### src/rtl/pipe_div_pkg.sv
`default_nettype none
// ============================================================================
// Module   : pipe_div_pkg
// Purpose  : Shared types and constants for the EXE-stage iterative divider.
//            Holds the FSM state encoding, the default datapath width and
//            the quotient value returned on a divide by zero.
// Ports    : none (package)
// Revision : 1.0 - initial release
// ============================================================================
package pipe_div_pkg;

  localparam int DIV_WIDTH = 32;

  typedef enum logic [1:0] {
    IDLE = 2'd0,
    RUN  = 2'd1,
    DONE = 2'd2
  } div_state_t;

  // Quotient reported for x/0 (MIPS leaves it undefined; we return all ones).
  localparam logic [DIV_WIDTH-1:0] DIV0_QUOTIENT = '1;

endpackage
`default_nettype wire

### src/rtl/div_step.sv
`default_nettype none
// ============================================================================
// Module   : div_step
// Purpose  : One combinational radix-2 restoring division iteration on
//            unsigned magnitudes.
// Ports    : rem         - partial remainder before this step
//            quo         - partial quotient / remaining dividend bits
//            divisor_mag - divisor magnitude
//            rem_next    - partial remainder after this step
//            quo_next    - quotient after this step (new bit in LSB)
// Revision : 1.0 - initial release
// ============================================================================
module div_step
  import pipe_div_pkg::*;
#(
  parameter int WIDTH = DIV_WIDTH
) (
  input  logic [WIDTH-1:0] rem,
  input  logic [WIDTH-1:0] quo,
  input  logic [WIDTH-1:0] divisor_mag,
  output logic [WIDTH-1:0] rem_next,
  output logic [WIDTH-1:0] quo_next
);

  // {rem, quo} << 1 : the remainder gains the dividend bit shifted out of quo.
  // Kept at WIDTH+1 bits so the trial subtraction's sign bit is exact.
  logic [WIDTH:0] shifted;
  logic [WIDTH:0] trial;

  assign shifted = {rem, quo[WIDTH-1]};
  assign trial   = shifted - {1'b0, divisor_mag};

  // Negative trial: restore. The restored value is below divisor_mag, so it
  // always fits back into WIDTH bits.
  assign rem_next = trial[WIDTH] ? shifted[WIDTH-1:0] : trial[WIDTH-1:0];
  assign quo_next = {quo[WIDTH-2:0], ~trial[WIDTH]};

endmodule
`default_nettype wire

### src/rtl/pipe_divider.sv
`default_nettype none
// ============================================================================
// Module   : pipe_divider
// Purpose  : Iterative MIPS DIV/DIVU unit sitting beside the ALU in EXE.
//            Restoring division on magnitudes, one bit per cycle, with a
//            sign fix-up when results are written. Stalls the front end
//            while busy.
// Ports    : clk        - rising-edge clock
//            reset      - synchronous active-low reset
//            start      - DIV/DIVU present in EXE (level)
//            is_signed  - 1 = DIV, 0 = DIVU
//            dividend   - rs operand
//            divisor    - rt operand
//            flush      - synchronous abort
//            stall      - hold IF/ID and ID/EXE registers (combinational)
//            busy       - high while iterating (registered)
//            done       - one-cycle pulse when results update (registered)
//            quotient   - LO result, held
//            remainder  - HI result, held
// Revision : 1.0 - initial release
// ============================================================================
module pipe_divider
  import pipe_div_pkg::*;
#(
  parameter int WIDTH = DIV_WIDTH,
  parameter int CNT_W = 6
) (
  input  logic             clk,
  input  logic             reset,
  input  logic             start,
  input  logic             is_signed,
  input  logic [WIDTH-1:0] dividend,
  input  logic [WIDTH-1:0] divisor,
  input  logic             flush,
  output logic             stall,
  output logic             busy,
  output logic             done,
  output logic [WIDTH-1:0] quotient,
  output logic [WIDTH-1:0] remainder
);

  localparam logic [CNT_W-1:0] LAST_STEP = CNT_W'(WIDTH - 1);

  div_state_t       state;
  div_state_t       next_state;
  logic [CNT_W-1:0] cnt;
  logic [WIDTH-1:0] rem;
  logic [WIDTH-1:0] quo;
  logic [WIDTH-1:0] divisor_mag;
  logic             sign_q;
  logic             sign_r;

  logic             accept;
  logic             div_by_zero;
  logic             a_neg;
  logic             b_neg;
  logic [WIDTH-1:0] rem_next;
  logic [WIDTH-1:0] quo_next;

  assign accept      = start && !flush;
  assign div_by_zero = (divisor == '0);
  assign a_neg       = is_signed && dividend[WIDTH-1];
  assign b_neg       = is_signed && divisor[WIDTH-1];

  div_step #(
    .WIDTH (WIDTH)
  ) u_step (
    .rem         (rem),
    .quo         (quo),
    .divisor_mag (divisor_mag),
    .rem_next    (rem_next),
    .quo_next    (quo_next)
  );

  // State register
  always_ff @(posedge clk) begin
    if (!reset) begin
      state <= IDLE;
    end else begin
      state <= next_state;
    end
  end

  // Next-state logic
  always_comb begin
    next_state = state;
    case (state)
      IDLE: begin
        if (accept) begin
          next_state = div_by_zero ? DONE : RUN;
        end
      end
      RUN: begin
        if (flush) begin
          next_state = IDLE;
        end else if (cnt == LAST_STEP) begin
          next_state = DONE;
        end
      end
      DONE:    next_state = IDLE;
      default: next_state = IDLE;
    endcase
  end

  // The pipeline may advance on the DONE cycle, so stall drops there even
  // though start is still high for the same instruction.
  assign stall = (state == RUN) || ((state == IDLE) && accept);

  // Datapath, counter and result registers
  always_ff @(posedge clk) begin
    if (!reset) begin
      cnt         <= '0;
      rem         <= '0;
      quo         <= '0;
      divisor_mag <= '0;
      sign_q      <= 1'b0;
      sign_r      <= 1'b0;
      busy        <= 1'b0;
      done        <= 1'b0;
      quotient    <= '0;
      remainder   <= '0;
    end else begin
      busy <= (next_state == RUN);
      done <= (next_state == DONE);

      case (state)
        IDLE: begin
          if (accept) begin
            cnt         <= '0;
            rem         <= '0;
            quo         <= a_neg ? -dividend : dividend;
            divisor_mag <= b_neg ? -divisor : divisor;
            sign_q      <= a_neg ^ b_neg;
            sign_r      <= a_neg;
            // Divide by zero skips iteration; remainder is the raw rs value.
            if (div_by_zero) begin
              quotient  <= {WIDTH{DIV0_QUOTIENT[0]}};
              remainder <= dividend;
            end
          end
        end
        RUN: begin
          if (!flush) begin
            rem <= rem_next;
            quo <= quo_next;
            cnt <= cnt + 1'b1;
            if (cnt == LAST_STEP) begin
              quotient  <= sign_q ? -quo_next : quo_next;
              remainder <= sign_r ? -rem_next : rem_next;
            end
          end
        end
        default: ;
      endcase
    end
  end

endmodule
`default_nettype wire

### config.mk
export PLATFORM = asap7
export DESIGN_NAME = pipe_divider
export DESIGN_NICKNAME = d
export VERILOG_FILES = /design/src/rtl/pipe_div_pkg.sv /design/src/rtl/div_step.sv /design/src/rtl/pipe_divider.sv
export SDC_FILE = /design/constraint.sdc
export NUM_CORES = 1
export LEC_CHECK = 0
export ABC_CLOCK_PERIOD_IN_PS = 920
export BUFFER_PORTS_ARGS = -buffer_cell BUFx2_ASAP7_75t_R
export CAP_MARGIN = 5
export CORE_MARGIN = 3
export CORE_UTILIZATION = 40
export CORNER = BC
export DETAILED_ROUTE_END_ITERATION = 12
export HOLD_SLACK_MARGIN = 3.0
export PLACE_DENSITY = 0.71
export SETUP_SLACK_MARGIN = 30.0
export SLEW_MARGIN = 20
export SYNTH_ARGS = -nofsm -noshare
export SYNTH_HDL_FRONTEND = slang
export SYNTH_HIERARCHICAL = 1
export SYNTH_MINIMUM_KEEP_SIZE = 0
export SYNTH_SLANG_ARGS = --single-unit
### constraint.sdc
# times in ps, capacitances in fF
create_clock -name clk -period 920 [get_ports clk]
set_input_delay 92 -clock clk [delete_from_list [all_inputs] [get_ports clk]]
set_output_delay 92 -clock clk [all_outputs]
set_load 2 [all_outputs]
# Word level (Yosys, flattened, before mapping)
# Cells that the tools add are included.
# Widths: inputs -> output; s select.
[word_totals]
register_bits = 172
in_bits = 69
output_inout_bits = 67
[op_classes]
addsub = 6
n_eq_ne = 8
muxes = 29
bitwise = 2
n_reduce_logical = 12
[ops]
columns = ["operator", "count"]
rows = [
  ["$mux 32", 17],
  ["$pmux 32 s2", 4],
  ["$neg 32->32", 4],
  ["$sub 33x32->33", 1],
  ["$logic_not 32->1", 1],
  ["$mux 6", 2],
  ["$pmux 6 s2", 1],
  ["$mux 2", 4],
  ["$ne 2x2->1 const B", 4],
  ["$add 6x1->6 const B", 1],
  ["$eq 6x5->1 const B", 1],
  ["$reduce_and 5->1", 1],
  ["$eq 2x1->1 const B", 2],
  ["$logic_and 1x1->1", 4],
  ["$pmux 2 s2", 1],
  ["$reduce_and 3->1", 1],
  ["$eq 2x2->1 const B", 1],
  ["$logic_not 2->1", 1],
  ["$reduce_and 2->1", 1],
  ["$reduce_bool 2->1", 1],
  ["$logic_not 1->1", 1],
  ["$logic_or 1x1->1", 1],
  ["$not 1->1", 1],
  ["$xor 1x1->1", 1],
]

# Depth between registers and ports, before layout
# Gate-level depths: netlist of run 1.
[depth]
ltp_word = 7
depth_mapped = 22
depth_no_buf = 18

# Hierarchy
# The synthesis of run 1 kept the hierarchy.
[by_module_without_submodules]
columns = ["module", "instances", "cells_per_inst", "area_per_inst_um2", "seq_area_each_um2"]
rows = [
  ["pipe_divider", 1, 1344, 164.054, 49.572],
  ["div_step", 1, 484, 51.832, 0.000],
]

# Worst setup path after synthesis of run 1
# Ideal clock, no wire load.
[synth_timing]
path_type = "flip-flop to flip-flop"
startpoint = "register quo[31]"
endpoint = "register remainder[27]"
arrival_time_ps = 490.6
required_ps = 905.0
slack_ps = 414.3
path_stages_with_launch = 23
path_buffers = 4
path_cell_list = "DFFHQNx1 INVx1 INVx1 AND2x2 FAx1 MAJx2 OA211x2 OR3x1 AO21x1 BUFx3 AOI21x1 AO21x1 BUFx2 AND3x1 XNOR2x2 OR4x1 BUFx2 OR3x1 BUFx2 OR4x1 NAND3x1 AND3x1 OA21x2"
[synth_between]
elab_chain_len = 7
[synth_lines]
columns = ["element", "line", "source"]
rows = [
  ["start, declared", "pipe_divider.sv:48", "logic [WIDTH-1:0] quo;"],
  ["start signal, assigned", "pipe_divider.sv:131", "quo <= a_neg ? -dividend : dividend;"],
  ["start signal, assigned", "pipe_divider.sv:145", "quo <= quo_next;"],
  ["$sub 33x32->33", "div_step.sv:31", "assign trial = shifted - {1'b0, divisor_mag};"],
  ["$mux 32", "div_step.sv:35", "assign rem_next = trial[WIDTH] ? shifted[WIDTH-1:0] : trial[WIDTH-1:0];"],
  ["via rem_next[2]", "pipe_divider.sv:57", "logic [WIDTH-1:0] rem_next;"],
  ["$neg 32->32", "pipe_divider.sv:149", "remainder <= sign_r ? -rem_next : rem_next;"],
  ["$mux 32", "pipe_divider.sv:149", ""],
  ["$mux 32", "pipe_divider.sv:147", "if (cnt == LAST_STEP) begin"],
  ["$mux 32", "pipe_divider.sv:143", "if (!flush) begin"],
  ["$pmux 32 s2", "pipe_divider.sv:126", "case (state)"],
  ["end signal, assigned", "pipe_divider.sv:138", "remainder <= dividend;"],
  ["end signal, assigned", "pipe_divider.sv:149", ""],
  ["end, declared", "pipe_divider.sv:39", "output logic [WIDTH-1:0] remainder"],
]
# The timed path passes the listed nets, and every way through them passes these cells. The select of a mux whose other input is x is not followed.
# A chain may end at the register's enable or synchronous reset.

# Final worst setup path of run 1
# Same ends and word-level chain as after synthesis.

==> run metrics, run 1 <==
hold crit path type reg -> reg; CP Class reg -> reg; Power, Total 930 µW; Placed Cells incl. Taps 1990; placed cell area about 220 µm²; Setup crit start kind flop; FP Rows 85; Cell Count, Final, Fillers Out 2023; Crit Path Max Fanout 23; drt first-iter violations roughly 510; Vias between 15000 and 20000; boundary pin count 136; initial core utilization between 40% and 50%; via count of the first global-routing pass 14700; largest net degree at the start of global routing 164; CP endpoint kind flop; final worst path period share 59.4%; Synth Register Bits between 150 and 200; setup_tns 0 ps; fraction of layout cells with a size suffix above 1 42.5%; clock slew at reported path FFs 13 ps; final hold vios 0; setup repair bufs after CTS 0; total grt overflow 0; fin nets 1910; finished layout cell area 229 µm²; Syn Area/Cell approximately 0.12 µm²; first-pass GRT wire length 8.36 mm; Residual DRC 0; Req. time, crit path 973 ps; RSZ-0062 raised after global routing no; max-slew violations 0; area grow syn2layout 6.06%; Sink Count 170; Ant. Diodes 0; Longest Clk Path Bufs 2; Layout fillers 2528; PortBufs 135; Fmax 1.83 GHz; drt wl/cell 2.79 µm; skew final 6.88 ps; gr usage total 7.62%; Die Y about 30 µm; Synth Flop Type DFFHQNx1; post-CTS sizing 0; Syn Nets about 1900; Vias/cell 8.30; mapped cell area between 200 and 250 µm²; Seq/Total Area, Yosys 23.0%; Post-Syn Instances 1828; Multi-input gate area about 140 µm²; core region area 532 µm²; Pwr per Cell Area approximately 4100 mW/mm²; Final min period 546 ps; CTS tree done; Final setup viols 0; routability cong. 0.605; Worst-Skew Late Latency 63 ps; hold_ws 36.2 ps; outcome completed; Worst VDD drop 2040 µV; router iterations before antenna repair 4; hold_buf cts 0; HPWL Detailed 4.34 mm; Relative slew margins between 20% and 30%; commonest non-fill, non-tap cell in the layout INVx1; antenna violation net count after detailed routing 0; library cells used by synthesis 47; worst endpoint data arrival time 600 ps; CTS buffer count 17; max_cap viols 0; Die ar. 854 µm²; number of synthesis warnings 33; final WL around 5.6 mm; Synth async-reset ratio 0%; register area 49.6 µm²; CTS H-tree depth 4; Die Span X 29.2 µm; most frequent cells in the layout 235 x INVx1, 170 x DFFHQNx1, 135 x BUFx2; Root Buffer BUFx8; static leakage around 0.17 µW; actual slew at the worst max-slew pin 238 ps
==> stage by stage <==
| stage | worst slack, ps | util, % |
|---|---|---|
| finish | 374 | 43.1 |
| global route | 353 | 43.1 |
| detailed placement | 375 | 41.3 |
| floorplan | 414 | - |
| global placement | 379 | 41.3 |
| CTS | 374 | 43.0 |
==> worst max-delay path: stages (launching register included) <==
cell,delay (ps)
DFFHQNx1,34
INVx1,16
INVx1,12
AND2x2,19
FAx1,24
MAJx2,24
OA211x2,19
OR3x1,16
AO21x1,31
AOI21x1,23
AND3x1,58
OA21x2,34
AO21x1,24
OR4x1,45
OR3x1,56
OR4x1,43
NAND3x1,15
AND3x1,20
OA21x2,16
==> worst paths after layout <==
check | startpoint | endpoint | slack [ps] | cells past startpoint
hold reg to reg | quo[6] | quo[6] | 36 | 1
hold / removal | quo[6] | quo[6] | 36 | 1
setup reg to reg | quo[31] | remainder[27] | 374 | 18
setup / recovery | quo[31] | remainder[27] | 374 | 18
==> cell type report <==
type	count	share of cell area, %
multi-input cells	1277	63.2
well taps	170	2.16
clock buffers	22	2.92
flip-flops and latches	170	21.6
repair buffers	138	4.54
inverters	236	4.51
clock inverters	10	1.00
==> where the power goes <==
group | internal, µW | total, µW | leakage [µW] | switching (µW)
combinational | 132 | 267 | 0.134 | 135
clock | 221 | 364 | 0.00784 | 143
sequential | 294 | 299 | 0.0278 | 4.88
==> per-layer routing <==
layer  part of all wire [%]  routed length [µm]  vias to the layer above  track usage (%)
M1                        -                   -                     6362                -
M2                       36                2040                     9238             16.4
M3                       49                2760                     1086             15.6
M4                       11                 641                      109             2.99
M5                      3.5                 197                        2             1.81
M6                        0                   0                        0                0
M7                        0                   0                        -                0
==> registers in the layout, indices dropped and copies added (netlist names) <==
signal	count
cnt	6
sign_q	1
sign_r	1
remainder	32
quo	32
rem	32
divisor_mag	32
state	2
quotient	32
==> cells in the mapped netlist, types with 3 or more instances <==
cell type	number	share of area, %
AND5x1	5	0.27
OA21x2	124	5.9
OA31x2	19	1.9
OAI22x1	4	0.27
DFFHQNx1	170	23
AO22x1	35	2.1
BUFx4f	3	0.16
NAND3x1	7	0.52
AO31x2	5	0.54
BUFx6f	4	0.27
NOR3x1	7	0.52
XNOR2x1	12	0.97
AOI211x1	18	1.5
XOR2x2	57	4.2
NOR2x1	25	1.0
AOI221x1	7	0.66
AND3x1	80	3.2
NAND2x1	75	3.0
OR4x1	58	2.7
AO211x2	3	0.32
XNOR2x2	112	8.3
OR5x1	25	1.4
OR3x1	113	4.6
OR4x2	4	0.22
INVx1	235	4.8
MAJx2	23	1.4
AO32x1	15	0.81
BUFx3	7	0.28
AO21x1	107	4.3
AO21x2	6	0.28
AND4x1	17	0.80
BUFx2	130	4.4
AO221x1	16	1.1
AND2x2	117	4.7
OAI21x1	19	1.0
OR2x2	40	1.6
OA211x2	100	5.4
AOI21x1	15	0.81
==> logic make-up (layout without fill, tap and decap cells) <==
group	after synthesis	count (layout)	synth area share [%]
AND/OR/NAND/NOR	576	576	24.8
XOR/XNOR	181	181	13.5
AO/OA/AOI/OAI	496	496	27.2
buffers and inverters	381	406	10.0
flip-flops	170	170	23.0
adder cells (fa/ha/maj)	24	24	1.49
No activity file was read; power rests on OpenSTA's default activity.
==> run 2, diff against run 1 <==
Settings changed: ABC_AREA from default to 1, ABC_CLOCK_PERIOD_IN_PS 920 to 570.
Clock period 920 ps to 570 ps, I/O delays scaled along.
==> run 2 against run 1 <==
  * The run now ends with slew limit unresolved
  * Fmax is 9.3% higher
  * Sequential power is 65% higher
  * Clock power is 57% higher
==> run metrics, run 2 <==
fin nets approximately 2500; setup_tns 0 ps; violated checks slew limit; CTS tree done; Synth async-reset ratio 0%; CP Class reg -> reg; post-CTS sizing 0; final hold vios 0; CTS H-tree depth 4; Die Y 31.2 µm; Fmax 2.00 GHz; largest net degree at the start of global routing 100; RSZ-0062 raised after global routing no; outcome finished, violations left; clock slew at reported path FFs roughly 12 ps; Worst-Skew Late Latency 63 ps; fraction of layout cells with a size suffix above 1 21.5%; critical path, cell by cell NAND2x2 > BUFx6f > AND3x1 > BUFx3 > INVx1 > AOI21x1 > INVx1 > NAND2x1 > AOI21x1 > AOI21x1; Root Buffer BUFx8; boundary pin count 136; hold crit path type in -> reg; Die ar. 972 µm²; first-pass GRT wire length 9.67 mm; Die Span X 31.2 µm; Yosys top cell by area DFFHQNx1; Synth Register Bits 170; hold_buf cts 0; Longest Clk Path Bufs 2; Syn Nets 2433; static leakage 0.178 µW; Worst VDD drop 3610 µV; Final setup viols 0; area grow syn2layout 5.79%; total grt overflow 0; Residual DRC 0; max-slew violations 63; CTS buffer count 17; PortBufs 135; most frequent cells in the layout 371 x NOR2x1, 358 x INVx1, 286 x NAND2x1; actual slew at the worst max-slew pin 449 ps; Synth top cells by count 371 x NOR2x1, 360 x INVx1, 286 x NAND2x1; max_cap viols 0; Synth Flop Type DFFHQNx1; Final Util 43.0%; Syn Area/Cell 0.107 µm²; core region area around 620 µm²; Req. time, crit path between 600 and 700 ps; ranking of synthesized cells by area DFFHQNx1 20%, NOR2x1 13%, AOI21x1 11%; via count of the first global-routing pass around 18000; Crit Path Max Fanout 97; commonest non-fill, non-tap cell in the layout NOR2x1; skew final roughly 6 ps; Critical-path top delay cell INVx1; max incr delay on CP between 50 and 60 ps; Sink Count 170; Final min period between 400 and 500 ps; Pwr per Cell Area 6020 mW/mm²; library cells used by synthesis 38; Post-Syn Instances roughly 2400; gr usage total just under 8%; Vias 19000; Setup crit start kind flop; number of synthesis warnings 33; Worst path most repeated cell AOI21x1; mapped cell area 253 µm²; Vias/cell 7.23; final worst path period share 87.7%; HPWL Detailed around 5.3 mm; drt wl/cell between 2 and 2.5 µm; antenna violation net count after detailed routing 0; Ant. Diodes 0; worst endpoint data arrival time 551 ps; initial core utilization 40.6%; Seq/Total Area, Yosys 19.6%; Relative slew margins -40.4%; Synth top area share 19.6%; final WL 6.42 mm; setup repair bufs after CTS 0; router iterations before antenna repair 4; drt first-iter violations ~290; routability cong. between 0.6 and 0.7; CP endpoint kind flop; FP Rows 92; most frequent cell after synthesis NOR2x1
[run 2: changes by cell type after synthesis, sizes merged, moves of 51 or more]
| cell | before | now |
|---|---|---|
| NOR2 | 25 | 381 |
| AOI21 | 15 | 235 |
| NAND2 | 75 | 294 |
| OAI21 | 19 | 199 |
| INV | 236 | 363 |
| OR3 | 114 | 2 |
| XNOR2 | 124 | 26 |
| OA211 | 100 | 3 |
| AND3 | 80 | 29 |
| OA21 | 124 | 73 |
[run 2: routing by layer]
metal  global-route usage (%)  wire [µm]  vias to the layer above
M5                       1.61        179                        0
M7                          0          0                        -
M4                       2.91        659                      119
M6                          0          0                        0
M2                       17.0       2390                    10400
M1                          -          -                     7498
M3                       16.4       3190                      996
[run 2: final cells by class]
type	instances	area (µm²)
Sequential cell	170	49.6
Inverter	363	16.0
Timing Repair Buffer	150	11.5
Tap cell	231	6.74
Clock buffer	20	6.42
Clock inverter	11	1.40
Fill cell	3105	356
Multi-Input combinational cell	1688	176
[run 2: final timing paths]
kind,from,endpoint,slack (ps),depth (start not counted)
worst max-delay path,state[1],quo[24],70,10
worst min-delay path,divisor[19],divisor_mag[19],13,3
worst max register to register,state[1],quo[24],70,10
worst min register to register,quotient[2],quotient[2],37,1
[run 2: cells by family (layout without fill, tap and decap cells)]
kind of cell / Yosys count / count (layout) / share of synthesized area [%]
AND/OR/NAND/NOR: 891 / 891 / 32.4
AO/OA/AOI/OAI: 682 / 682 / 29.9
buffers and inverters: 505 / 544 / 10.8
flip-flops: 170 / 170 / 19.6
XOR/XNOR: 114 / 114 / 7.22
adder cells (fa/ha/maj): 1 / 1 / 0.0806
[run 2: stage by stage]
step           total power (µW)  instances  hold WS (ps)  setup WS, ps  cell area (µm²)
4_1_cts                    1610       2633          7.96          81.5              268
2_1_floorplan               980       2363          35.1           131              253
3_5_place_dp               1050       2602          37.1          82.7              260
3_3_place_gp               1040       2601          36.1          88.9              260
6_report                   1610       2633          13.2          70.1              268
5_1_grt                    1650       2633          9.75          55.3              268
[run 2: where the power goes]
group / switching, µW / total [µW] / internal, µW / leakage [µW]
Sequential: 12.2 / 493 / 481 / 0.0278
Combinational: 344 / 549 / 205 / 0.142
Clock: 228 / 571 / 343 / 0.00749
[run 2: critical path: cells and delay by family (launching register included)]
kind,cells,cell delay [ps]
buf+inv,4,130
compound gates,3,64
flops,1,51
simple gates,3,89
==> run 3, diff against run 2 <==
Settings changed: CTS_BUF_LIST from default to BUFx16f_ASAP7_75t_R.
==> run 3 against run 2 <==
  * The run still ends with slew limit unresolved
  * Combinational power barely moved
  * Via count fell by 0.26%
  * Global-route usage barely moved
  * Critical path type unchanged
  * Critical endpoint is now remainder[31]
  * Largest cell class unchanged
==> run metrics, run 3 (same netlist as run 2, synthesis figures left out) <==
CTS buffer count 17; CP endpoint kind flop; total grt overflow 0; via count of the first global-routing pass 17600; fraction of layout cells with a size suffix above 1 21.5%; Setup crit start kind flop; r2r setup slk 78 ps; Final min period between 400 and 500 ps; hold_ws 25.4 ps; largest net degree at the start of global routing 100; initial core utilization roughly two fifths; Final setup viols 0; drt wl/cell 2.44 µm; setup repair bufs after CTS 0; fin nets 2460; clock slew at reported path FFs 11 ps; core region area 624 µm²; Setup crit end remainder[31]; Die Y 31.2 µm; Pwr per Cell Area slightly below 6000 mW/mm²; most frequent cells in the layout 371 x NOR2x1, 358 x INVx1, 286 x NAND2x1; final WL 6.42 mm; Placed Cells incl. Taps 2602; Ant. Diodes 0; Layout fillers 3111; Sink Count 170; hold_buf cts 0; Worst VDD drop around 4000 µV; setup_tns 0 ps; hold crit path type in -> reg; post-CTS sizing 0; PortBufs 135; R2R Path Start quo[31]; CTS H-tree depth 4; static leakage 0.177 µW; Die Span X 31.2 µm; Root Buffer BUFx16f; drt first-iter violations 258; CTS tree done; Vias 19000; final worst path period share 86.3%; violated checks slew limit; Die ar. 972 µm²; Cell Count, Final, Fillers Out between 2000 and 3000; final hold vios 0; worst setup path start quo[31]; skew final 5.69 ps; Fmax approximately 2 GHz; routability cong. between 0.6 and 0.7; Worst-Skew Late Latency 51 ps; max_cap viols 0; gr usage total 7.83%; worst r2r dst remainder[31]; router iterations before antenna repair 4; Longest Clk Path Bufs 2; Req. time, crit path 608 ps; RSZ-0062 raised after global routing no; CP Class reg -> reg; outcome finished, violations left; max-slew violations 63; HPWL Detailed roughly 5.3 mm; Vias/cell between 7 and 8; Final Util 42.9%; FP Rows 92; Relative slew margins -31.2%; area grow syn2layout 5.68%; antenna violation net count after detailed routing 0; boundary pin count 136; worst endpoint data arrival time 530 ps; actual slew at the worst max-slew pin between 400 and 500 ps; commonest non-fill, non-tap cell in the layout NOR2x1; Residual DRC 0; cells on worst reg2reg path 21; first-pass GRT wire length roughly 9.7 mm; Crit Path Max Fanout 18
## run 3: changes by cell type in the layout (fill, tap and decap cells not counted)
cell	previous run	this run
BUFx8	1	0
BUFx16f	16	19
INVx2	4	5
BUFx24	2	0
BUFx12	2	1
## run 3: worst min-delay path by stage
stage | startpoint | endpoint | slack [ps] | cells after the start
5_1_grt | divisor[19] | divisor_mag[19] | 23 | 3
6_report | divisor[19] | divisor_mag[19] | 25 | 3
4_1_cts | divisor[19] | divisor_mag[19] | 18 | 3
3_5_place_dp | quotient[2] | quotient[2] | 37 | 1
3_3_place_gp | quotient[2] | quotient[2] | 36 | 1
2_1_floorplan | quotient[13] | quotient[13] | 35 | 1
## run 3: area by class of cell
type	count	area, µm²	area share [%]
Inverter	363	16.0	5.97
Clock buffer	19	6.09	2.28
Multi-Input combinational cell	1688	176	65.9
Clock inverter	12	1.46	0.544
Timing Repair Buffer	150	11.5	4.31
Tap cell	231	6.74	2.52
Sequential cell	170	49.6	18.5
## run 3: power by group
group          total (µW)  switching (µW)  internal, µW
clock                 548             228           321
sequential            494            12.2           481
combinational         548             343           205
total                1590             583          1010
## run 3: critical path, cell delays in order, from the launching register on
cell and delay [ps]:
DFFHQNx1 38, INVx1 16, INVx1 13, NAND2x1 14, INVx1 11, FAx1 38, OAI21x1 17, AOI21x1 15
NAND2x1 9, AOI21x1 14, OAI21x1 19, NAND3x2 48, AOI21x1 18, NOR2x1 18, NOR2x1 17, NAND2x1 39
OAI21x1 21, NAND3x1 49, NOR2x1 21, AOI21x1 12, NAND2x1 10, AOI21x1 9
## run 3: per-layer routing
layer / wire length (µm) / GRT usage (%) / vias up
M4: 666 / 2.84 / 114
M7: 0 / 0 / -
M5: 179 / 1.62 / 0
M2: 2370 / 17.0 / 10400
M1: - / - / 7498
M3: 3200 / 16.3 / 974
M6: 0 / 0 / 0
## run 3: metrics by stage
step	setup WS, ps	total power [µW]	cell area [µm²]
2_1_floorplan	131	980	253
3_3_place_gp	88.9	1040	260
3_5_place_dp	82.7	1050	260
4_1_cts	81.3	1590	268
5_1_grt	55.3	1630	268
6_report	78.3	1590	268
